The PDK used here is ASAP7 with modified .lib files: the timing, capacitance and power values were changed, while the .lef, .gds and wire RC files are unchanged. All results below are for the modified .lib, and differ from what the original PDK gives.

File: config.mk
export PLATFORM = asap7
export DESIGN_NAME = fwd_hazard_ctrl_flat
export DESIGN_NICKNAME = d
export VERILOG_FILES = /design/src/rtl/fwd_hazard_ctrl_if.sv /design/src/rtl/fwd_hazard_ctrl.sv /design/src/flat_wrapper.sv
export SDC_FILE = /design/constraint.sdc
export NUM_CORES = 1
export LEC_CHECK = 0
export ABC_AREA = 1
export BC_NLDM_LIB_FILES = /design/modified/asap7sc7p5t_AO_RVT_FF_nldm_211120.lib /design/modified/asap7sc7p5t_INVBUF_RVT_FF_nldm_220122.lib /design/modified/asap7sc7p5t_OA_RVT_FF_nldm_211120.lib /design/modified/asap7sc7p5t_SIMPLE_RVT_FF_nldm_211120.lib /design/modified/asap7sc7p5t_SEQ_RVT_FF_nldm_220123.lib
export BUFFER_PORTS_ARGS = -buffer_cell BUFx2_ASAP7_75t_R
export CAP_MARGIN = 30
export CORE_ASPECT_RATIO = 1.5
export CORE_MARGIN = 2
export CORE_UTILIZATION = 64
export CORNER = BC
export CTS_CLUSTER_DIAMETER = 50
export DETAILED_ROUTE_END_ITERATION = 12
export PLACE_DENSITY = 0.88
export RECOVER_POWER = 25
export SLEW_MARGIN = 10
export SYNTH_ARGS = -nofsm -noshare
export SYNTH_HDL_FRONTEND = slang
export SYNTH_SLANG_ARGS = --single-unit
File: constraint.sdc
# times in ps, capacitances in fF
create_clock -name clk -period 285 [get_ports clk]
set_clock_uncertainty 10 [all_clocks]
set_input_delay 14.25 -clock clk [delete_from_list [all_inputs] [get_ports clk]]
set_output_delay 14.25 -clock clk [all_outputs]
set_load 10 [all_outputs]
File: src/rtl/fwd_hazard_ctrl_if.sv
// Bundle between the ID-stage decode side and the forwarding/hazard
// controller: instruction tags in, mux selects and stall requests out.
interface fwd_hazard_ctrl_if #(
    parameter int REG_ADDR_W = 5,
    parameter int CNT_W      = 16
);
    logic                  id_valid;
    logic [REG_ADDR_W-1:0] id_rs1;
    logic [REG_ADDR_W-1:0] id_rs2;
    logic [REG_ADDR_W-1:0] id_rd;
    logic                  id_reg_write;
    logic                  id_mem_read;
    logic                  flush;
    logic                  stall;
    logic                  ex_bubble;
    logic [1:0]            fwd_a_sel;
    logic [1:0]            fwd_b_sel;
    logic [CNT_W-1:0]      stall_cnt;

    // Pipeline side: presents the decoded instruction, consumes selects/stalls
    modport master (
        output id_valid, id_rs1, id_rs2, id_rd, id_reg_write, id_mem_read, flush,
        input  stall, ex_bubble, fwd_a_sel, fwd_b_sel, stall_cnt
    );

    // Controller side
    modport slave (
        input  id_valid, id_rs1, id_rs2, id_rd, id_reg_write, id_mem_read, flush,
        output stall, ex_bubble, fwd_a_sel, fwd_b_sel, stall_cnt
    );
endinterface

File: src/rtl/fwd_hazard_ctrl.sv
// Forwarding and load-use hazard controller. Shadows the register tags of
// the instructions in EX, MEM and WB and drives the EX operand mux selects,
// the one-cycle load-use stall and the ID/EX bubble request. No datapath.
module fwd_hazard_ctrl #(
    parameter int REG_ADDR_W = 5,
    parameter int CNT_W      = 16
) (
    input logic             clk,
    input logic             rst_n,
    fwd_hazard_ctrl_if.slave bus
);

    // EX stage tags
    logic                  ex_v_q,   ex_v_d;
    logic [REG_ADDR_W-1:0] ex_rs1_q, ex_rs1_d;
    logic [REG_ADDR_W-1:0] ex_rs2_q, ex_rs2_d;
    logic [REG_ADDR_W-1:0] ex_rd_q,  ex_rd_d;
    logic                  ex_rw_q,  ex_rw_d;
    logic                  ex_mr_q,  ex_mr_d;
    // MEM stage tags
    logic                  mem_v_q,  mem_v_d;
    logic [REG_ADDR_W-1:0] mem_rd_q, mem_rd_d;
    logic                  mem_rw_q, mem_rw_d;
    logic                  mem_mr_q, mem_mr_d;
    // WB stage tags
    logic                  wb_v_q,   wb_v_d;
    logic [REG_ADDR_W-1:0] wb_rd_q,  wb_rd_d;
    logic                  wb_rw_q,  wb_rw_d;
    // Performance counter
    logic [CNT_W-1:0]      stall_cnt_q, stall_cnt_d;

    logic       load_use;
    logic       stall_int;
    logic       bubble_int;
    logic       mem_a_hit, mem_b_hit, wb_a_hit, wb_b_hit;
    logic [1:0] fwd_a_sel_int, fwd_b_sel_int;

    // Load-use detection; a flush kills the consumer so it wins over the stall,
    // and both requests are held low while reset is asserted
    always_comb begin
        load_use   = bus.id_valid & ex_v_q & ex_mr_q & (ex_rd_q != '0) &
                     ((ex_rd_q == bus.id_rs1) | (ex_rd_q == bus.id_rs2));
        stall_int  = load_use & ~bus.flush & rst_n;
        bubble_int = (load_use | bus.flush) & rst_n;
    end

    // Next tag state: tags shift down the pipe, EX takes ID or a cleared bubble
    always_comb begin
        wb_v_d   = mem_v_q;
        wb_rd_d  = mem_rd_q;
        wb_rw_d  = mem_rw_q;
        mem_v_d  = ex_v_q;
        mem_rd_d = ex_rd_q;
        mem_rw_d = ex_rw_q;
        mem_mr_d = ex_mr_q;
        ex_v_d   = 1'b0;
        ex_rs1_d = '0;
        ex_rs2_d = '0;
        ex_rd_d  = '0;
        ex_rw_d  = 1'b0;
        ex_mr_d  = 1'b0;
        if (!bubble_int) begin
            ex_v_d   = bus.id_valid;
            ex_rs1_d = bus.id_rs1;
            ex_rs2_d = bus.id_rs2;
            ex_rd_d  = bus.id_rd;
            ex_rw_d  = bus.id_reg_write;
            ex_mr_d  = bus.id_mem_read;
        end
        stall_cnt_d = stall_cnt_q;
        if (stall_int && (stall_cnt_q != {CNT_W{1'b1}})) begin
            stall_cnt_d = stall_cnt_q + CNT_W'(1);
        end
    end

    // Tag and counter registers; reset drops every in-flight tag immediately
    always_ff @(posedge clk or negedge rst_n) begin
        if (!rst_n) begin
            ex_v_q      <= 1'b0;
            ex_rs1_q    <= '0;
            ex_rs2_q    <= '0;
            ex_rd_q     <= '0;
            ex_rw_q     <= 1'b0;
            ex_mr_q     <= 1'b0;
            mem_v_q     <= 1'b0;
            mem_rd_q    <= '0;
            mem_rw_q    <= 1'b0;
            mem_mr_q    <= 1'b0;
            wb_v_q      <= 1'b0;
            wb_rd_q     <= '0;
            wb_rw_q     <= 1'b0;
            stall_cnt_q <= '0;
        end else begin
            ex_v_q      <= ex_v_d;
            ex_rs1_q    <= ex_rs1_d;
            ex_rs2_q    <= ex_rs2_d;
            ex_rd_q     <= ex_rd_d;
            ex_rw_q     <= ex_rw_d;
            ex_mr_q     <= ex_mr_d;
            mem_v_q     <= mem_v_d;
            mem_rd_q    <= mem_rd_d;
            mem_rw_q    <= mem_rw_d;
            mem_mr_q    <= mem_mr_d;
            wb_v_q      <= wb_v_d;
            wb_rd_q     <= wb_rd_d;
            wb_rw_q     <= wb_rw_d;
            stall_cnt_q <= stall_cnt_d;
        end
    end

    // Operand forwarding: youngest producer (MEM) beats WB, loads in MEM
    // have no data yet, and register 0 is never forwarded
    always_comb begin
        mem_a_hit = mem_v_q & mem_rw_q & ~mem_mr_q & (mem_rd_q != '0) & (mem_rd_q == ex_rs1_q);
        mem_b_hit = mem_v_q & mem_rw_q & ~mem_mr_q & (mem_rd_q != '0) & (mem_rd_q == ex_rs2_q);
        wb_a_hit  = wb_v_q & wb_rw_q & (wb_rd_q != '0) & (wb_rd_q == ex_rs1_q);
        wb_b_hit  = wb_v_q & wb_rw_q & (wb_rd_q != '0) & (wb_rd_q == ex_rs2_q);
        fwd_a_sel_int = 2'b00;
        fwd_b_sel_int = 2'b00;
        if (ex_v_q) begin
            if (mem_a_hit) begin
                fwd_a_sel_int = 2'b10;
            end else if (wb_a_hit) begin
                fwd_a_sel_int = 2'b01;
            end
            if (mem_b_hit) begin
                fwd_b_sel_int = 2'b10;
            end else if (wb_b_hit) begin
                fwd_b_sel_int = 2'b01;
            end
        end
    end

    assign bus.stall     = stall_int;
    assign bus.ex_bubble = bubble_int;
    assign bus.fwd_a_sel = fwd_a_sel_int;
    assign bus.fwd_b_sel = fwd_b_sel_int;
    assign bus.stall_cnt = stall_cnt_q;

endmodule

File: src/flat_wrapper.sv
// flat-port wrapper written by rule: the top's interface ports become plain ports
module fwd_hazard_ctrl_flat 
#(
    parameter int REG_ADDR_W = 5,
    parameter int CNT_W      = 16
)
  (clk, rst_n, bus_id_valid, bus_id_rs1, bus_id_rs2, bus_id_rd, bus_id_reg_write, bus_id_mem_read, bus_flush, bus_stall, bus_ex_bubble, bus_fwd_a_sel, bus_fwd_b_sel, bus_stall_cnt);
  fwd_hazard_ctrl_if #(.REG_ADDR_W(REG_ADDR_W), .CNT_W(CNT_W)) bus_i ();
  input logic clk;
  input logic rst_n;
  input wire logic [$bits(bus_i.id_valid)-1:0] bus_id_valid;
  input wire logic [$bits(bus_i.id_rs1)-1:0] bus_id_rs1;
  input wire logic [$bits(bus_i.id_rs2)-1:0] bus_id_rs2;
  input wire logic [$bits(bus_i.id_rd)-1:0] bus_id_rd;
  input wire logic [$bits(bus_i.id_reg_write)-1:0] bus_id_reg_write;
  input wire logic [$bits(bus_i.id_mem_read)-1:0] bus_id_mem_read;
  input wire logic [$bits(bus_i.flush)-1:0] bus_flush;
  output wire logic [$bits(bus_i.stall)-1:0] bus_stall;
  output wire logic [$bits(bus_i.ex_bubble)-1:0] bus_ex_bubble;
  output wire logic [$bits(bus_i.fwd_a_sel)-1:0] bus_fwd_a_sel;
  output wire logic [$bits(bus_i.fwd_b_sel)-1:0] bus_fwd_b_sel;
  output wire logic [$bits(bus_i.stall_cnt)-1:0] bus_stall_cnt;
  assign bus_i.id_valid = bus_id_valid;
  assign bus_i.id_rs1 = bus_id_rs1;
  assign bus_i.id_rs2 = bus_id_rs2;
  assign bus_i.id_rd = bus_id_rd;
  assign bus_i.id_reg_write = bus_id_reg_write;
  assign bus_i.id_mem_read = bus_id_mem_read;
  assign bus_i.flush = bus_flush;
  assign bus_stall = bus_i.stall;
  assign bus_ex_bubble = bus_i.ex_bubble;
  assign bus_fwd_a_sel = bus_i.fwd_a_sel;
  assign bus_fwd_b_sel = bus_i.fwd_b_sel;
  assign bus_stall_cnt = bus_i.stall_cnt;
  fwd_hazard_ctrl #(.REG_ADDR_W(REG_ADDR_W), .CNT_W(CNT_W)) u_core (.clk(clk), .rst_n(rst_n), .bus(bus_i));
endmodule
File: asap7_excerpts/config.mk
# From asap7/config.mk (excerpt)
# The design's config.mk overrides what is set with ?=.
export DONT_USE_CELLS          = *x1p*_ASAP7* *xp*_ASAP7*
export DONT_USE_CELLS          += SDF* ICG*
export MIN_ROUTING_LAYER       ?= M2
export MIN_CLK_ROUTING_LAYER   ?= M4
export MAX_ROUTING_LAYER       ?= M7
File: asap7_excerpts/tech.lef
# From asap7/lef/asap7_tech_1x_201209.lef (excerpt)
LAYER M1
  TYPE ROUTING ;
  DIRECTION VERTICAL ;
  PITCH 0.036 ;
  WIDTH 0.018 ;
END M1
LAYER M2
  TYPE ROUTING ;
  DIRECTION HORIZONTAL ;
  WIDTH 0.018 ;
  PITCH 0.045 0.036 ;
END M2
LAYER M3
  TYPE ROUTING ;
  DIRECTION VERTICAL ;
  PITCH 0.036 ;
  WIDTH 0.018 ;
END M3
LAYER M4
  TYPE ROUTING ;
  DIRECTION HORIZONTAL ;
  PITCH 0.048 ;
  WIDTH 0.024 ;
END M4
LAYER M5
  TYPE ROUTING ;
  DIRECTION VERTICAL ;
  PITCH 0.048 ;
  WIDTH 0.024 ;
END M5
LAYER M6
  TYPE ROUTING ;
  DIRECTION HORIZONTAL ;
  PITCH 0.064 ;
  WIDTH 0.032 ;
END M6
LAYER M7
  TYPE ROUTING ;
  DIRECTION VERTICAL ;
  PITCH 0.064 ;
  WIDTH 0.032 ;
  TYPE ROUTING ;
  DIRECTION VERTICAL ;
END M7
# From asap7/lef/asap7sc7p5t_28_R_1x_220121a.lef (excerpt)
SITE asap7sc7p5t
  CLASS CORE ;
  SIZE 0.054 BY 0.270 ;
END asap7sc7p5t
File: asap7_excerpts/setRC.tcl
# From asap7/setRC.tcl (excerpt)
# kohm/um and fF/um, for estimates until the routed wires are extracted.
set_layer_rc -layer M2 -resistance 4.62311E-02 -capacitance 1.84542E-01
set_layer_rc -layer M3 -resistance 3.63251E-02 -capacitance 1.53955E-01
set_layer_rc -layer M4 -resistance 2.03083E-02 -capacitance 1.89434E-01
set_layer_rc -layer M5 -resistance 1.93005E-02 -capacitance 1.71593E-01
set_layer_rc -layer M6 -resistance 1.18619E-02 -capacitance 1.76146E-01
set_layer_rc -layer M7 -resistance 1.25311E-02 -capacitance 1.47030E-01
set_wire_rc -signal -resistance 3.23151E-02 -capacitance 1.73323E-01
set_wire_rc -clock -resistance 5.13971E-02 -capacitance 1.44549E-01
File: asap7_excerpts/modified/cells.lib
/* modified .lib (not the original values) */
/* An excerpt, not the whole library; the values are the modified ones that the flow read. It holds,
   for a selection of cell families, the type with the most instances after synthesis (run 1). Some
   cells of the worst setup path after layout (run 1) are included. Delay tables are given for some
   arcs of that path, cut to the rows and columns near its slews and loads. Further tables are
   examples, with their first few index points only. Units and nominal conditions, the same in each
   file, are given once. Everything else is left out. */
/* /design/modified/asap7sc7p5t_AO_RVT_FF_nldm_211120.lib (modified) */
library (asap7sc7p5t_AO_RVT_FF_nldm_211120) {
  delay_model : table_lookup;
  capacitive_load_unit (1,ff);
  leakage_power_unit : "1pW";
  time_unit : "1ps";
  voltage_unit : "1V";
  input_threshold_pct_fall : 50;
  input_threshold_pct_rise : 50;
  nom_voltage : 0.77;
  output_threshold_pct_fall : 50;
  output_threshold_pct_rise : 50;
  slew_lower_threshold_pct_fall : 10;
  slew_lower_threshold_pct_rise : 10;
  slew_upper_threshold_pct_fall : 90;
  slew_upper_threshold_pct_rise : 90;
  lu_table_template (delay_template_7x7_x1) {
    variable_1 : input_net_transition;
    variable_2 : total_output_net_capacitance;
  }
  cell (AOI21x1_ASAP7_75t_R) {
    area : 0.11664;
    leakage_power () {
      value : 43.628;
    }
    pin (Y) {
      direction : output;
      function : "(!A1 * !B) + (!A2 * !B)";
      max_capacitance : 23.04;
      timing () {
        related_pin : "A1";
        timing_sense : negative_unate;
        timing_type : combinational;
        cell_rise (delay_template_7x7_x1) {
          index_1 ("5, 10");
          index_2 ("0.36, 0.72");
          values ( \
            "4.05834, 4.76297", \
            "4.69768, 5.48102" \
          );
        }
      }
    }
    pin (A1) {
      direction : input;
      capacitance : 1.10341;
    }
    pin (A2) {
      direction : input;
      capacitance : 0.969895;
    }
    pin (B) {
      direction : input;
      capacitance : 1.10504;
    }
  }
}
/* /design/modified/asap7sc7p5t_INVBUF_RVT_FF_nldm_220122.lib (modified) */
library (asap7sc7p5t_INVBUF_RVT_FF_nldm_211120) {
  lu_table_template (delay_template_7x7_x1) {
    variable_1 : input_net_transition;
    variable_2 : total_output_net_capacitance;
  }
  cell (BUFx12f_ASAP7_75t_R) {
    area : 0.26244;
    leakage_power () {
      value : 323.553;
    }
    pin (Y) {
      direction : output;
      function : "A";
      max_capacitance : 368.64;
    }
    pin (A) {
      direction : input;
      capacitance : 1.95131;
    }
  }
  cell (BUFx2_ASAP7_75t_R) {
    area : 0.0729;
    pin (Y) {
      direction : output;
      function : "A";
      max_capacitance : 92.16;
      timing () {
        related_pin : "A";
        timing_sense : positive_unate;
        timing_type : combinational;
        cell_fall (delay_template_7x7_x1) {
          index_1 ("5, 10");
          index_2 ("2.88, 5.76, 11.52, 23.04");
          values ( \
            "11.392, 14.1773, 19.245, 29.0698", \
            "12.5889, 15.3528, 20.419, 30.2547" \
          );
        }
      }
    }
    pin (A) {
      direction : input;
      capacitance : 0.432782;
    }
  }
  cell (INVx1_ASAP7_75t_R) {
    area : 0.04374;
    leakage_power () {
      value : 24.4622;
    }
    pin (Y) {
      direction : output;
      function : "!A";
      max_capacitance : 46.08;
      timing () {
        related_pin : "A";
        timing_sense : negative_unate;
        timing_type : combinational;
        cell_fall (delay_template_7x7_x1) {
          index_1 ("5, 10, 20, 40, 80");
          index_2 ("0.72, 1.44");
          values ( \
            "3.70791, 5.03924", \
            "4.66924, 6.27", \
            "5.87871, 8.02656", \
            "7.38731, 10.2832", \
            "9.16882, 13.0548" \
          );
        }
      }
    }
    pin (A) {
      direction : input;
      capacitance : 0.55381;
    }
  }
}
/* /design/modified/asap7sc7p5t_SIMPLE_RVT_FF_nldm_211120.lib (modified) */
library (asap7sc7p5t_SIMPLE_RVT_FF_nldm_250407) {
  lu_table_template (delay_template_7x7) {
    variable_1 : input_net_transition;
    variable_2 : total_output_net_capacitance;
  }
  power_lut_template (power_template_7x7) {
    variable_1 : input_transition_time;
    variable_2 : total_output_net_capacitance;
  }
  cell (AND2x2_ASAP7_75t_R) {
    area : 0.08748;
    cell_leakage_power : 55.7476;
    leakage_power () {
      value : 55.7476;
    }
    pin (Y) {
      direction : output;
      function : "(A * B)";
      max_capacitance : 92.16;
    }
    pin (A) {
      direction : input;
      capacitance : 0.475043;
    }
    pin (B) {
      direction : input;
      capacitance : 0.484689;
    }
  }
  cell (AND4x1_ASAP7_75t_R) {
    area : 0.10206;
    pin (Y) {
      direction : output;
      function : "(A * B * C * D)";
      max_capacitance : 46.08;
      timing () {
        related_pin : "A";
        timing_sense : positive_unate;
        timing_type : combinational;
        cell_rise (delay_template_7x7) {
          index_1 ("40, 80, 160");
          index_2 ("0.72, 1.44, 2.88, 5.76");
          values ( \
            "16.4717, 18.2852, 21.3582, 26.6584", \
            "19.9134, 21.6986, 24.7099, 30.0035", \
            "24.8489, 26.7245, 29.7848, 35.023" \
          );
        }
      }
    }
    pin (A) {
      direction : input;
      capacitance : 0.552376;
    }
    pin (B) {
      direction : input;
      capacitance : 0.515642;
    }
    pin (C) {
      direction : input;
      capacitance : 0.514173;
    }
    pin (D) {
      direction : input;
      capacitance : 0.529247;
    }
  }
  cell (NAND2x1_ASAP7_75t_R) {
    area : 0.08748;
    cell_leakage_power : 38.7021;
    leakage_power () {
      value : 38.7021;
    }
    pin (Y) {
      direction : output;
      function : "(!A) + (!B)";
      max_capacitance : 46.08;
      internal_power () {
        related_pin : "B";
        rise_power (power_template_7x7) {
          index_1 ("5, 10, 20");
          index_2 ("0.72, 1.44, 2.88");
          values ( \
            "0.3341, 0.365279, 0.393807", \
            "0.304719, 0.33177, 0.363234", \
            "0.294332, 0.310515, 0.332225" \
          );
        }
      }
    }
    pin (A) {
      direction : input;
      capacitance : 1.03582;
    }
    pin (B) {
      direction : input;
      capacitance : 1.03733;
    }
  }
  cell (NAND2x2_ASAP7_75t_R) {
    area : 0.1458;
    pin (Y) {
      direction : output;
      function : "(!A) + (!B)";
      max_capacitance : 92.16;
      timing () {
        related_pin : "B";
        timing_sense : negative_unate;
        timing_type : combinational;
        cell_rise (delay_template_7x7) {
          index_1 ("5, 10, 20");
          index_2 ("2.88, 5.76, 11.52, 23.04, 46.08");
          values ( \
            "4.64337, 6.83821, 11.0923, 19.5018, 36.2555", \
            "5.52305, 7.72833, 12.0108, 20.4501, 37.2202", \
            "7.13064, 9.5799, 13.8765, 22.3381, 39.1334" \
          );
        }
      }
    }
    pin (A) {
      direction : input;
      capacitance : 2.01513;
    }
    pin (B) {
      direction : input;
      capacitance : 2.13289;
    }
  }
  cell (NOR2x1_ASAP7_75t_R) {
    area : 0.08748;
    cell_leakage_power : 26.6063;
    leakage_power () {
      value : 26.6063;
    }
    pin (Y) {
      direction : output;
      function : "(!A * !B)";
      max_capacitance : 46.08;
      timing () {
        related_pin : "A";
        timing_sense : negative_unate;
        timing_type : combinational;
        cell_rise (delay_template_7x7) {
          index_1 ("5, 10");
          index_2 ("0.72, 1.44");
          values ( \
            "4.53052, 5.7919", \
            "5.3443, 6.64594" \
          );
        }
      }
    }
    pin (A) {
      direction : input;
      capacitance : 0.827974;
    }
    pin (B) {
      direction : input;
      capacitance : 0.839184;
    }
  }
  cell (TIEHIx1_ASAP7_75t_R) {
    area : 0.04374;
    cell_leakage_power : 0.501611;
    leakage_power () {
      value : 0.501611;
    }
    pin (H) {
      direction : output;
      function : "1";
    }
  }
  cell (XOR2x2_ASAP7_75t_R) {
    area : 0.16038;
    cell_leakage_power : 104.095;
    leakage_power () {
      value : 104.095;
    }
    pin (Y) {
      direction : output;
      function : "(A * !B) + (!A * B)";
      max_capacitance : 92.16;
      timing () {
        related_pin : "A";
        timing_sense : non_unate;
        timing_type : combinational;
        cell_rise (delay_template_7x7) {
          index_1 ("5, 10");
          index_2 ("1.44, 2.88");
          values ( \
            "23.2362, 25.8367", \
            "24.7122, 27.3169" \
          );
        }
      }
      internal_power () {
        related_pin : "B";
        rise_power (power_template_7x7) {
          index_1 ("5, 10");
          index_2 ("1.44, 2.88");
          values ( \
            "1.81153, 1.83045", \
            "1.79437, 1.81712" \
          );
        }
      }
    }
    pin (A) {
      direction : input;
      capacitance : 0.726953;
    }
    pin (B) {
      direction : input;
      capacitance : 0.78967;
    }
  }
}
/* /design/modified/asap7sc7p5t_SEQ_RVT_FF_nldm_220123.lib (modified) */
library (asap7sc7p5t_SEQ_RVT_FF_nldm_220123) {
  lu_table_template (delay_template_7x7) {
    variable_1 : input_net_transition;
    variable_2 : total_output_net_capacitance;
  }
  power_lut_template (passive_power_template_7x1) {
    variable_1 : input_transition_time;
  }
  cell (DFFASRHQNx1_ASAP7_75t_R) {
    area : 0.37908;
    leakage_power () {
      value : 81.9885;
    }
    pin (QN) {
      direction : output;
      function : "IQN";
      max_capacitance : 46.08;
      timing () {
        related_pin : "CLK";
        timing_sense : non_unate;
        timing_type : rising_edge;
        cell_rise (delay_template_7x7) {
          index_1 ("10, 20, 40");
          index_2 ("5.76, 11.52");
          values ( \
            "45.4324, 58.4674", \
            "47.5739, 60.604", \
            "50.6767, 63.7015" \
          );
        }
      }
    }
    pin (CLK) {
      direction : input;
      capacitance : 0.467931;
      internal_power () {
        when : "(!D * !RESETN * !SETN * !QN)";
        rise_power (passive_power_template_7x1) {
          index_1 ("5, 10, 20");
          values ( \
            "0.424815, 0.418668, 0.412714" \
          );
        }
      }
    }
    pin (D) {
      direction : input;
      capacitance : 0.579789;
    }
    pin (RESETN) {
      direction : input;
      capacitance : 0.746705;
    }
    pin (SETN) {
      direction : input;
      capacitance : 1.08295;
    }
    ff (IQN,IQNN) {
      clear : "!SETN";
      clocked_on : "CLK";
      next_state : "!D";
      preset : "!RESETN";
    }
  }
}
# results with the modified .lib
# == After elaboration in Yosys (flattened, before gate mapping) ==
# Index checks and enable logic that the tools add are counted.
# totals
inputBits,21
out_inout_bits,22
wordCells,58
ff_bits,49
# op_classes
eq_ne,7
mux,12
n_reduce_logical,4
addsub,1
bitwise,20
# op_table
operator,count
$eq A5 B5 Y1,6
$add A16 B1 Y16 const B,1
$and A1 B1 Y1,16
$ne A16 B16 Y1 const B,1
$mux W5,3
$reduce_bool A5 Y1,3
$mux W2,4
$mux W1,5
$not A1 Y1,2
$or A1 B1 Y1,2
$logic_and A1 B1 Y1,1

# == Logic depth before layout (Yosys ltp) ==
# Gate-level depths: netlist (run 1).
# logic_depth
depth_word,7
ltp_mapped,13
ltp_nobuf,11

# == Worst setup path after synthesis (run 1) ==
# OpenSTA, ideal clock, no wires.
# synth_path
kind,register -> register
start,register u_core.stall_cnt_q[11] (netlist: u_core.bus.stall_cnt[11])
end,register u_core.stall_cnt_q[5] (netlist: u_core.bus.stall_cnt[5])
arrival_time_ps,118.4
slack_ps,145.2
required_ps,263.6
setup_time_ps,11.4
period_less_slack_ps,139.8
path_buffers,1
stages_incl_launch_ff,10
path_cell_list,DFFASRHQNx1 -> INVx3 -> AND2x2 -> NAND3x2 -> NOR2x2 -> NAND2x2 -> NAND3x2 -> BUFx12f -> NAND2x2 -> NAND2x2
# synth_via
elab_chain_cells,2
# synth_lines
element,line_no,text
start: declaration,fwd_hazard_ctrl.sv:30,"logic [CNT_W-1:0] stall_cnt_q, stall_cnt_d;"
start signal: assignment,fwd_hazard_ctrl.sv:107,stall_cnt_q <= stall_cnt_d;
$ne A16 B16 Y1,fwd_hazard_ctrl.sv:71,if (stall_int && (stall_cnt_q != {CNT_W{1'b1}})) begin
$logic_and A1 B1 Y1,fwd_hazard_ctrl.sv:71,
# No other way between the ends.
# A chain may end at the register's enable or synchronous reset.

# == Worst setup path in the final report (run 1) ==
# layout_path
start,register u_core.ex_rd_q[3]
end,output port bus_ex_bubble
# layout_via
elab_chain_cells,5
elab_cells_between_ends,8
classes_between,2 x eq/ne; 5 x bitwise; 1 x reduce/logical
# layout_lines
element,line_no,text
start: declaration,fwd_hazard_ctrl.sv:17,"logic [REG_ADDR_W-1:0] ex_rd_q, ex_rd_d;"
start signal: assignment,fwd_hazard_ctrl.sv:97,ex_rd_q <= ex_rd_d;
$eq A5 B5 Y1 or $reduce_bool A5 Y1 (tied branches),"fwd_hazard_ctrl.sv:42, fwd_hazard_ctrl.sv:41",
$or A1 B1 Y1 or $and A1 B1 Y1 (tied branches),"fwd_hazard_ctrl.sv:42, fwd_hazard_ctrl.sv:41",
$and A1 B1 Y1 (*),fwd_hazard_ctrl.sv:41,load_use = bus.id_valid & ex_v_q & ex_mr_q & (ex_rd_q != '0) &
$or A1 B1 Y1 (*),fwd_hazard_ctrl.sv:44,bubble_int = (load_use | bus.flush) & rst_n;
$and A1 B1 Y1 (*),fwd_hazard_ctrl.sv:44,
end: declaration,flat_wrapper.sv:19,output wire logic [$bits(bus_i.ex_bubble)-1:0] bus_ex_bubble;
# Every way passes the cells marked *; elsewhere a longest branch is shown, timed or not.

# == Cells and area after synthesis (run 1), for the excerpt's cell types ==
# synth_cell_usage
lib_cell,count,area_um2
DFFASRHQNx1,49,18.575
NAND2x1,45,3.937
INVx1,34,1.487
NAND2x2,29,4.228
NOR2x1,20,1.750
XOR2x2,19,3.047
AND2x2,13,1.137
AOI21x1,4,0.467
AND4x1,4,0.408
BUFx12f,3,0.787
TIEHIx1,1,0.044
other types (17),89,12.247
total,310,48.114

# == Worst setup path after layout (run 1), arc by arc ==
# Loads are pin plus wire capacitance. Wire resistance can move a delay away from a plain table lookup.
# layout_path_start
kind,register -> output
launch_clk_at_ps,30.5
# layout_arcs
lib_cell,pins,edges,wire_delay_in_ps,input_transition_ps,load_fF,cell_delay_ps
DFFASRHQNx1,CLK to QN,rise to rise,0.0,25.9,10.29,58.4
AND4x1,A to Y,rise to rise,0.5,57.5,1.55,20.0
NAND2x1,B to Y,rise to fall,0.2,10.1,2.17,5.2
NAND2x2,B to Y,fall to rise,0.1,10.0,4.25,6.4
INVx1,A to Y,rise to fall,0.4,10.3,1.43,6.2
NAND2x1,A to Y,fall to rise,0.2,7.7,1.12,5.3
NAND2x1,B to Y,rise to fall,0.1,6.5,2.35,4.8
NAND2x2,B to Y,fall to rise,0.2,7.8,16.93,14.2
INVx1,A to Y,rise to fall,3.7,44.7,0.73,7.6
BUFx2,A to Y,fall to fall,0.1,9.8,10.27,18.5
# layout_path_end
arrival_time_ps,183.8
required_ps,260.8
slack_ps,77.0

# results with the modified .lib
==> run_results.csv, run 1 <==
group,metric,value,unit
outcome,status,"complete, no violations",
clock_network,cts_resized,0,
logic_synthesis,ys_ff_latch,49,
floorplan,die_x,11.1,microns
logic_synthesis,ys.flop_type,"DFFASRHQNx1",
timing,hold_viol_final,0,
final_layout,drive_above_1_share,47.7,%
detailed_routing,antenna_left,0,
logic_synthesis,syn_area_per_cell,0.155,sq um
floorplan,die_area,162,sq um
clock_network,cts_root_buf,"BUFx2",
floorplan,die_h,14.6,microns
final_layout,area_growth,23.3,%
floorplan,coreArea,72.0,sq um
timing,rsz0062_at_grt,"no",
clock_network,htree_levels,2,
detailed_routing,dr_total_vias,3030,
critical_path,crit_chain,"AND4x1, NAND2x1, NAND2x2, INVx1, NAND2x1, NAND2x1, NAND2x2, INVx1, BUFx2",
placed_design,place.gp.congestion,0.549,
floorplan,row_count,38,
detailed_routing,routed_wl,943,microns
timing,min_period,208,ps
critical_path,crit_family,"flip-flops",
critical_path,cp_data_required_time,261,ps
pwr,p_leak,18.2,nW
timing,tightest_slew,119,ps
global_route,grt_pass1_wl,1520,microns
job,max_cap_violations,0,
logic_synthesis,async_flop_share,100,%
global_route,grt_overflow,0,
clock_network,cts_tree,"built",
detailed_routing,drt_iter0_markers,50,
logic_synthesis,ys_warn_count,1,
final_layout,multi_input_area,25.6,sq um
clock_network,clockBufferDepth,2,
final_layout,n_fill_cell,289,
timing,relSlewSlack,62.7,%
placed_design,io_buffers,42,
clock_network,path_clk_slew,26,ps
logic_synthesis,post-synth-top-count-cell,"DFFASRHQNx1",
pwr,p_per_area,9080,mW/mm^2
global_route,grt_max_degree,51,
timing,fmax,4.81,GHz
pwr,power.total,0.538,mW
logic_synthesis,yosysSeqAreaShare,38.6,%
timing,setup_violations,0,
final_layout,n_antenna_cell,0,
critical_path,endpoint_kind,"output port",
clock_network,worstSkewPairLatency,31,ps
placed_design,place_area,54.3,sq um
global_route,grtUsageTotal,7.37,%
clock_network,cts.sinks,49,
global_route,grt_pass1_vias,3119,
global_route,m4_usage,2.37,%
detailed_routing,first_pass_iters,4,
hold_path,hold_class,"input pin to flip-flop",
logic_synthesis,yosysTopAreaCellShare,38.6,%
timing,report.final.slew_viol_count,0,
critical_path,critPathMaxStageDelay,58,ps
detailed_routing,drc,0,
critical_path,crit_arrival,184,ps
critical_path,cpMaxStageDelayCell,"DFFASRHQNx1",
critical_path,critPathLaunchType,"flip-flop",
logic_synthesis,netlist_instances,310,
global_route,grt_use_m2,12.0,%
logic_synthesis,synth_common_cells,"DFFASRHQNx1 (49), NAND2x1 (45), INVx1 (34)",
clock_network,cts-buffers-inserted,5,
logic_synthesis,yosysUniqueCellTypes,28,
critical_path,crit_top_cell,"NAND2x1",
global_route,busiest_layer,"M3",
final_layout,ff_latch_area,18.6,sq um
timing,period_share,73.0,%
logic_synthesis,yosysTopAreaCell,"DFFASRHQNx1",
placed_design,dp_hpwl,630,microns
critical_path,cp_num_buf_inv,3,
final_layout,post-route-cell-area,59.3,sq um
detailed_routing,post_drt_wl_per_cell,1.76,microns
logic_synthesis,synth.top_cells.by_area,"DFFASRHQNx1 (39%), NAND2x2 (8.8%), NAND2x1 (8.2%)",
floorplan,ios,43,
critical_path,criticalPathCategory,"flip-flop to output port",
final_layout,nNetsFinal,479,
pwr,ir_drop,3.70,mV
critical_path,critPathMaxFanout,19,
global_route,grt_util_m3,18.1,%
timing,setup-tns-final,0,ps
logic_synthesis,syn_area,48.1,sq um
floorplan,start_util,66.8,%
detailed_routing,vias_per_cell,5.66,
==> tightest hold or removal path: cells and delay by family <==
family	cells	cell delay, ps
buf+inv	4	32
simple gates	1	7
==> area by class of cell <==
class | instances | share of cell area (%)
inverters | 50 | 4.42
repair buffers | 100 | 12.3
tie cells | 49 | 3.61
clock inverters | 3 | 0.910
well taps | 76 | 3.74
multi-input cells | 203 | 43.1
flip-flops and latches | 49 | 31.3
clock buffers | 5 | 0.615
==> flip-flops by register name, summed over array words and instances (netlist names) <==
signal,count
u_core.mem_rw_q,1
u_core.wb_rd_q,5
u_core.ex_rs1_q,5
u_core.ex_mr_q,1
u_core.bus.stall_cnt,16
u_core.wb_v_q,1
u_core.wb_rw_q,1
u_core.ex_v_q,1
u_core.mem_mr_q,1
u_core.mem_v_q,1
u_core.ex_rs2_q,5
u_core.ex_rd_q,5
u_core.mem_rd_q,5
u_core.ex_rw_q,1
==> layer usage <==
layer	wire length, microns	vias to the layer above
M4	85	44
M5	46	0
M3	557	168
M1	-	1167
M2	253	1651
M6	0	0
M7	0	-
==> through the flow <==
stage | std cells | hold WS (ps) | utilization [%] | worst slack (ps)
3_5_place_dp | 470 | 11.2 | 75.3 | 120
2_1_floorplan | 358 | -9.10 | - | 145
6_report | 535 | 1.86 | 82.3 | 77.0
4_1_cts | 534 | 0.798 | 82.3 | 83.5
3_3_place_gp | 470 | 11.1 | 75.3 | 123
5_1_grt | 535 | 0.732 | 82.3 | 71.4
==> cells in the final DEF (no fill, tap or decap), drive strengths merged, types with 4 or more instances in the layout <==
master     instances
AND2              23
AND3               7
AND4               4
AOI21              4
BUF              105
DFFASRHQN         49
INV               52
NAND2             74
NAND3             24
NOR2              30
NOR3               4
TIEHI             49
XNOR2             11
XOR2              19
==> cells by family after synthesis <==
family	after synthesis	share of synthesized area, %
XOR/XNOR	30	10.0
other	1	0.0909
flip-flops	49	38.6
buffers and inverters	57	8.18
AO/OA/AOI/OAI	7	1.82
AND/OR/NAND/NOR	166	41.3
==> power breakdown <==
| part | leakage, nW | switching, mW | total [mW] | internal [mW] |
|---|---|---|---|---|
| registers | 2.32 | 0.0136 | 0.255 | 0.241 |
| logic | 15.6 | 0.0580 | 0.148 | 0.0901 |
| clock network | 0.332 | 0.0899 | 0.135 | 0.0453 |
==> worst paths after layout <==
check	startpoint	to	slack [ps]	depth (start not counted)
worst max-delay path	u_core.ex_rd_q[3]$_DFF_PN0_	bus_ex_bubble	77	9
min in group asynchronous	rst_n	u_core.wb_rd_q[4]$_DFF_PN0_	15	4
worst max register to register	u_core.bus.stall_cnt[0]$_DFFE_PN0P_	u_core.bus.stall_cnt[5]$_DFFE_PN0P_	115	9
max in group asynchronous	rst_n	u_core.bus.stall_cnt[12]$_DFFE_PN0P_	221	4
worst min-delay path	bus_id_rd[4]	u_core.ex_rd_q[4]$_DFF_PN0_	2	5
worst min register to register	u_core.ex_rw_q$_DFF_PN0_	u_core.mem_rw_q$_DFF_PN0_	13	1
==> what timing repair did <==
item                      4_1_cts  5_1_grt
hold endpoints to repair       68        4
setup buffers                   0        0
hold buffers                   56        1
Note: power is estimated with default switching activity, not from simulation.
==> run 2: changes to the inputs <==
--- a/config.mk
+++ b/config.mk
@@ -11,11 +11,11 @@
 export CAP_MARGIN = 30
 export CORE_ASPECT_RATIO = 1.5
 export CORE_MARGIN = 2
-export CORE_UTILIZATION = 64
+export CORE_UTILIZATION = 53
 export CORNER = BC
 export CTS_CLUSTER_DIAMETER = 50
 export DETAILED_ROUTE_END_ITERATION = 12
-export PLACE_DENSITY = 0.88
+export PLACE_DENSITY = 0.78
 export RECOVER_POWER = 25
 export SLEW_MARGIN = 10
 export SYNTH_ARGS = -nofsm -noshare
==> constraint.sdc (replaced) <==
# times in ps, capacitances in fF
create_clock -name clk -period 191 [get_ports clk]
set_clock_uncertainty 10 [all_clocks]
set_input_delay 9.55 -clock clk [delete_from_list [all_inputs] [get_ports clk]]
set_output_delay 9.55 -clock clk [all_outputs]
set_load 10 [all_outputs]
# results with the modified .lib
==> run_results.csv, run 2 (synthesized netlist as in run 1, its figures left out) <==
group,metric,value,unit
timing,hold_viol_final,0,
critical_path,endpoint_kind,"output port",
timing,setup-tns-final,0,ps
critical_path,r2r-end,"u_core.bus.stall_cnt[3]$_DFFE_PN0P_",
floorplan,ios,43,
placed_design,place.gp.congestion,0.552,
timing,fmax,5.35,GHz
clock_network,htree_levels,2,
critical_path,ff2ff_path_depth,9,
placed_design,dp_hpwl,627,microns
pwr,p_leak,19.4,nW
global_route,grt_overflow,0,
detailed_routing,antenna_left,0,
final_layout,fin_util,70.5,%
clock_network,cts_resized,0,
global_route,grtUsageTotal,5.95,%
clock_network,clockBufferDepth,2,
hold_path,min_path_cells,5,
critical_path,criticalPathCategory,"flip-flop to output port",
floorplan,die_area,185,sq um
detailed_routing,dr_total_vias,3044,
placed_design,io_buffers,42,
global_route,grt_pass1_wl,1430,microns
detailed_routing,routed_wl,869,microns
pwr,power.total,0.847,mW
job,max_cap_violations,0,
floorplan,row_count,42,
detailed_routing,wl_m2,278,microns
clock_network,worstSkewPairLatency,31,ps
critical_path,reg2reg_from,"u_core.ex_rd_q[2]$_DFF_PN0_",
global_route,grt_pass1_vias,3090,
final_layout,n_antenna_cell,0,
placed_design,place_area,54.8,sq um
timing,tightest_slew,116,ps
clock_network,cts-buffers-inserted,5,
floorplan,coreArea,87.6,sq um
timing,fin_worst_hold_slack,1.53,ps
hold_path,holdPathEnd,"u_core.ex_rs1_q[1]$_DFF_PN0_",
critical_path,critPathMaxFanout,19,
detailed_routing,wl_m3,492,microns
timing,setup_violations,0,
floorplan,die_x,11.8,microns
final_layout,nNetsFinal,502,
timing,relSlewSlack,63.6,%
floorplan,die_h,15.7,microns
timing,report.final.slew_viol_count,0,
detailed_routing,vias_per_cell,5.38,
final_layout,final_cell_mix,"BUFx2 (115), DFFASRHQNx1 (49), TIEHIx1 (49), NAND2x1 (45), INVx1 (34)",
hold_path,hold_class,"input pin to flip-flop",
final_layout,area_growth,28.3,%
clock_network,path_clk_slew,16,ps
pwr,ir_drop,6.54,mV
critical_path,crit_arrival,167,ps
timing,period_share,97.9,%
detailed_routing,drc,0,
detailed_routing,post_drt_wl_per_cell,1.54,microns
final_layout,post-route-cell-area,61.7,sq um
clock_network,cts_tree,"built",
detailed_routing,m4_wirelength,60,microns
detailed_routing,first_pass_iters,3,
critical_path,regToRegSetupSlack,36,ps
clock_network,cts_root_buf,"BUFx4",
outcome,status,"complete, no violations",
critical_path,cp_data_required_time,171,ps
floorplan,start_util,54.9,%
final_layout,largest_register_ffs,16,
final_layout,drive_above_1_share,50.2,%
pwr,p_per_area,13700,mW/mm^2
hold_path,min_from,"bus_id_rs1[1]",
global_route,grt_max_degree,50,
clock_network,cts.sinks,49,
detailed_routing,drt_iter0_markers,98,
final_layout,final_common_cell,"BUFx2",
critical_path,critPathLaunchType,"flip-flop",
timing,min_period,187,ps
## run 2: critical path: stages (launching register included)
cell and delay [ps]:
DFFASRHQNx1 44, INVx3 8, NAND2x1 5, NAND2x1 5
NAND2x1 6, NOR2x2 5, NAND2x2 5, NAND2x1 4
NAND2x1 4, NAND2x1 5, NAND2x2 13, INVx1 6
BUFx2 18
## run 2: layout make-up
| class | instances | area, sq um |
|---|---|---|
| repair buffers | 123 | 9.32 |
| inverters | 50 | 2.62 |
| flip-flops and latches | 49 | 18.6 |
| clock inverters | 3 | 0.539 |
| clock buffers | 5 | 0.510 |
| multi-input cells | 203 | 25.6 |
| well taps | 84 | 2.45 |
| fillers | 436 | 25.9 |
| tie cells | 49 | 2.14 |
## run 2: timing repair
item / 4_1_cts / 5_1_grt
hold buffers: 72 / 0
setup buffers: 1 / 4
setup endpoints to repair: 1 / 2
endpoints found under the hold margin: 68 / 0
## run 2: per-layer routing
metal  up-vias  share of wire (%)  global-route usage [%]
M1        1213                  -                       -
M2        1660                 32                    11.2
M3         137                 57                    13.5
M4          34                6.9                    1.71
M5           0                4.4                    2.23
M6           0                  0                       0
M7           -                  0                       0
## run 2: worst max-delay path by stage
stage / from / endpoint / depth (start not counted)
6_report: u_core.ex_rd_q[2]$_DFF_PN0_ / bus_ex_bubble / 12
5_1_grt: u_core.ex_rd_q[2]$_DFF_PN0_ / bus_ex_bubble / 12
4_1_cts: u_core.ex_rd_q[0]$_DFF_PN0_ / bus_ex_bubble / 11
3_5_place_dp: u_core.ex_rd_q[3]$_DFF_PN0_ / bus_ex_bubble / 9
3_3_place_gp: u_core.ex_rd_q[3]$_DFF_PN0_ / bus_ex_bubble / 9
2_1_floorplan: u_core.bus.stall_cnt[11]$_DFFE_PN0P_ / u_core.bus.stall_cnt[5]$_DFFE_PN0P_ / 9
## run 2: power by group
part	switching (mW)	internal (mW)	total (mW)
Combinational	0.0912	0.147	0.238
Sequential	0.0142	0.362	0.376
Clock	0.133	0.0993	0.232
Total	0.239	0.608	0.847
## run 2: stage by stage
step | cells | worst slack (ps)
after floorplan | 358 | 51.2
after global placement | 481 | 33.7
after detailed placement | 481 | 32.8
after CTS | 562 | 2.42
after global routing | 566 | -2.17
final | 566 | 4.09
==> run 3: changes to the inputs <==
--- a/config.mk
+++ b/config.mk
@@ -11,11 +11,11 @@
 export CAP_MARGIN = 30
 export CORE_ASPECT_RATIO = 1.5
 export CORE_MARGIN = 2
-export CORE_UTILIZATION = 53
+export CORE_UTILIZATION = 40
 export CORNER = BC
 export CTS_CLUSTER_DIAMETER = 50
 export DETAILED_ROUTE_END_ITERATION = 12
-export PLACE_DENSITY = 0.78
+export GPL_TIMING_DRIVEN = 0
 export RECOVER_POWER = 25
 export SLEW_MARGIN = 10
 export SYNTH_ARGS = -nofsm -noshare
# results with the modified .lib
==> run_results.csv, run 3 (synthesized netlist as in run 1, its figures left out) <==
group,metric,value,unit
clock_network,cts_resized,0,
clock_network,cts-buffers-inserted,5,
timing,relSlewSlack,62.3,%
detailed_routing,drt_iter0_markers,48,
placed_design,dp_hpwl,633,microns
final_layout,largest_register_ffs,16,
placed_design,io_buffers,42,
detailed_routing,post_drt_wl_per_cell,1.42,microns
floorplan,coreArea,117,sq um
timing,tightest_slew,121,ps
final_layout,final_cell_mix,"BUFx2 (113), DFFASRHQNx1 (49), TIEHIx1 (49), NAND2x1 (45), INVx1 (34)",
floorplan,die_x,13.0,microns
clock_network,cts.sinks,49,
detailed_routing,antenna_left,0,
critical_path,crit_arrival,161,ps
global_route,grt_pass1_wl,1390,microns
placed_design,place.gp.congestion,0.518,
timing,setup-tns-final,0,ps
placed_design,dp_cells,498,
detailed_routing,routed_wl,818,microns
timing,fmax,5.55,GHz
critical_path,crit_start,"rst_n",
final_layout,final_cells,578,
clock_network,cts_tree,"built",
critical_path,cp_data_required_time,171,ps
timing,rsz0062_at_grt,"no",
pwr,p_leak,20.3,nW
detailed_routing,first_pass_iters,4,
timing,setup_violations,0,
pwr,ir_drop,6.72,mV
global_route,grtUsageTotal,4.76,%
clock_network,htree_levels,2,
global_route,grt_pass1_vias,3006,
timing,report.final.slew_viol_count,0,
final_layout,n_antenna_cell,0,
critical_path,reg2reg_from,"u_core.ex_rd_q[1]$_DFF_PN0_",
detailed_routing,dr_total_vias,2890,
clock_network,worstSkewPairLatency,31,ps
timing,period_share,94.3,%
final_layout,nNetsFinal,500,
clock_network,path_clk_slew,15,ps
critical_path,critPathMaxFanout,47,
final_layout,drive_above_1_share,50.0,%
pwr,p_per_area,14900,mW/mm^2
clock_network,clockBufferDepth,2,
timing,min_period,180,ps
global_route,grt_max_degree,48,
critical_path,endpoint_kind,"output port",
floorplan,die_area,226,sq um
final_layout,area_growth,30.8,%
timing,hold_viol_final,0,
job,max_cap_violations,0,
timing,fin_worst_hold_slack,0.354,ps
critical_path,criticalPathCategory,"input pin to output port",
critical_path,critPathLaunchType,"input pin",
floorplan,ios,43,
global_route,grt_overflow,0,
floorplan,row_count,49,
clock_network,cts_root_buf,"BUFx4",
outcome,status,"complete, no violations",
hold_path,hold_class,"input pin to asynchronous set/reset pin",
final_layout,final_common_cell,"BUFx2",
detailed_routing,drc,0,
floorplan,start_util,41.1,%
final_layout,fin_util,53.7,%
floorplan,die_h,17.4,microns
detailed_routing,vias_per_cell,5.00,
[run 3: changes by cell type in the layout (fill, tap and decap cells not counted)]
cell          delta
CKINVDCx5p33     +1
BUFx3            -3
BUFx2            -2
BUFx16f          +2
BUFx12f          +3
INVx5            -1
CKINVDCx6p67     -1
INVx4            -1
[run 3: final timing paths]
| kind | cells after the start | to | slack (ps) |
|---|---|---|---|
| min reg2reg | 1 | u_core.mem_rw_q$_DFF_PN0_ | 12 |
| max | 8 | bus_stall | 11 |
| min | 3 | u_core.ex_rw_q$_DFF_PN0_ | 0.4 |
| max reg2reg | 12 | u_core.ex_rs2_q[3]$_DFF_PN0_ | 37 |
| max in group asynchronous | 4 | u_core.mem_mr_q$_DFF_PN0_ | 132 |
| min in group clk | 5 | u_core.ex_rs2_q[1]$_DFF_PN0_ | 1 |
[run 3: stage by stage]
stage	power [mW]	cell area, sq um	setup WS (ps)
global placement	0.582	56.1	23.2
finish	0.936	62.9	10.9
CTS	0.942	62.8	5.63
floorplan	0.550	50.2	51.2
global route	0.965	62.9	1.44
detailed placement	0.584	56.1	23.7
[run 3: final cells by class]
| cell class | instances | area, sq um |
|---|---|---|
| Fill cell | 640 | 54.2 |
| Tap cell | 98 | 2.86 |
| Clock inverter | 1 | 0.321 |
| Tie cell | 49 | 2.14 |
| Inverter | 50 | 2.62 |
| Timing Repair Buffer | 114 | 8.38 |
| Multi-Input combinational cell | 203 | 25.6 |
| Sequential cell | 49 | 18.6 |
| Clock buffer | 7 | 1.15 |
| Buffer | 7 | 1.31 |
[run 3: critical path, stage by stage]
cell,delay [ps]
BUFx2,7
BUFx2,8
BUFx2,40
AND2x2,22
INVx1,8
NOR3x2,14
BUFx12f,13
BUFx2,19
[run 3: where the power goes]
| group | internal (mW) | total [mW] | switching, mW | leakage (nW) |
|---|---|---|---|---|
| combinational | 0.148 | 0.237 | 0.0889 | 17.3 |
| clock | 0.196 | 0.323 | 0.127 | 0.711 |
| sequential | 0.362 | 0.377 | 0.0143 | 2.32 |
[run 3: per-layer routing]
layer	wire [microns]	global-route usage [%]
M2	284	8.99
M3	460	10.9
M4	39	1.28
M5	34	1.63
M6	0	0
M7	0	0
[run 3: what timing repair did]
item | in CTS | in global routing
setup buffers | 0 | 1
setup endpoints to repair | 0 | 1
hold buffers | 71 | 0
hold endpoints to repair | 72 | 0
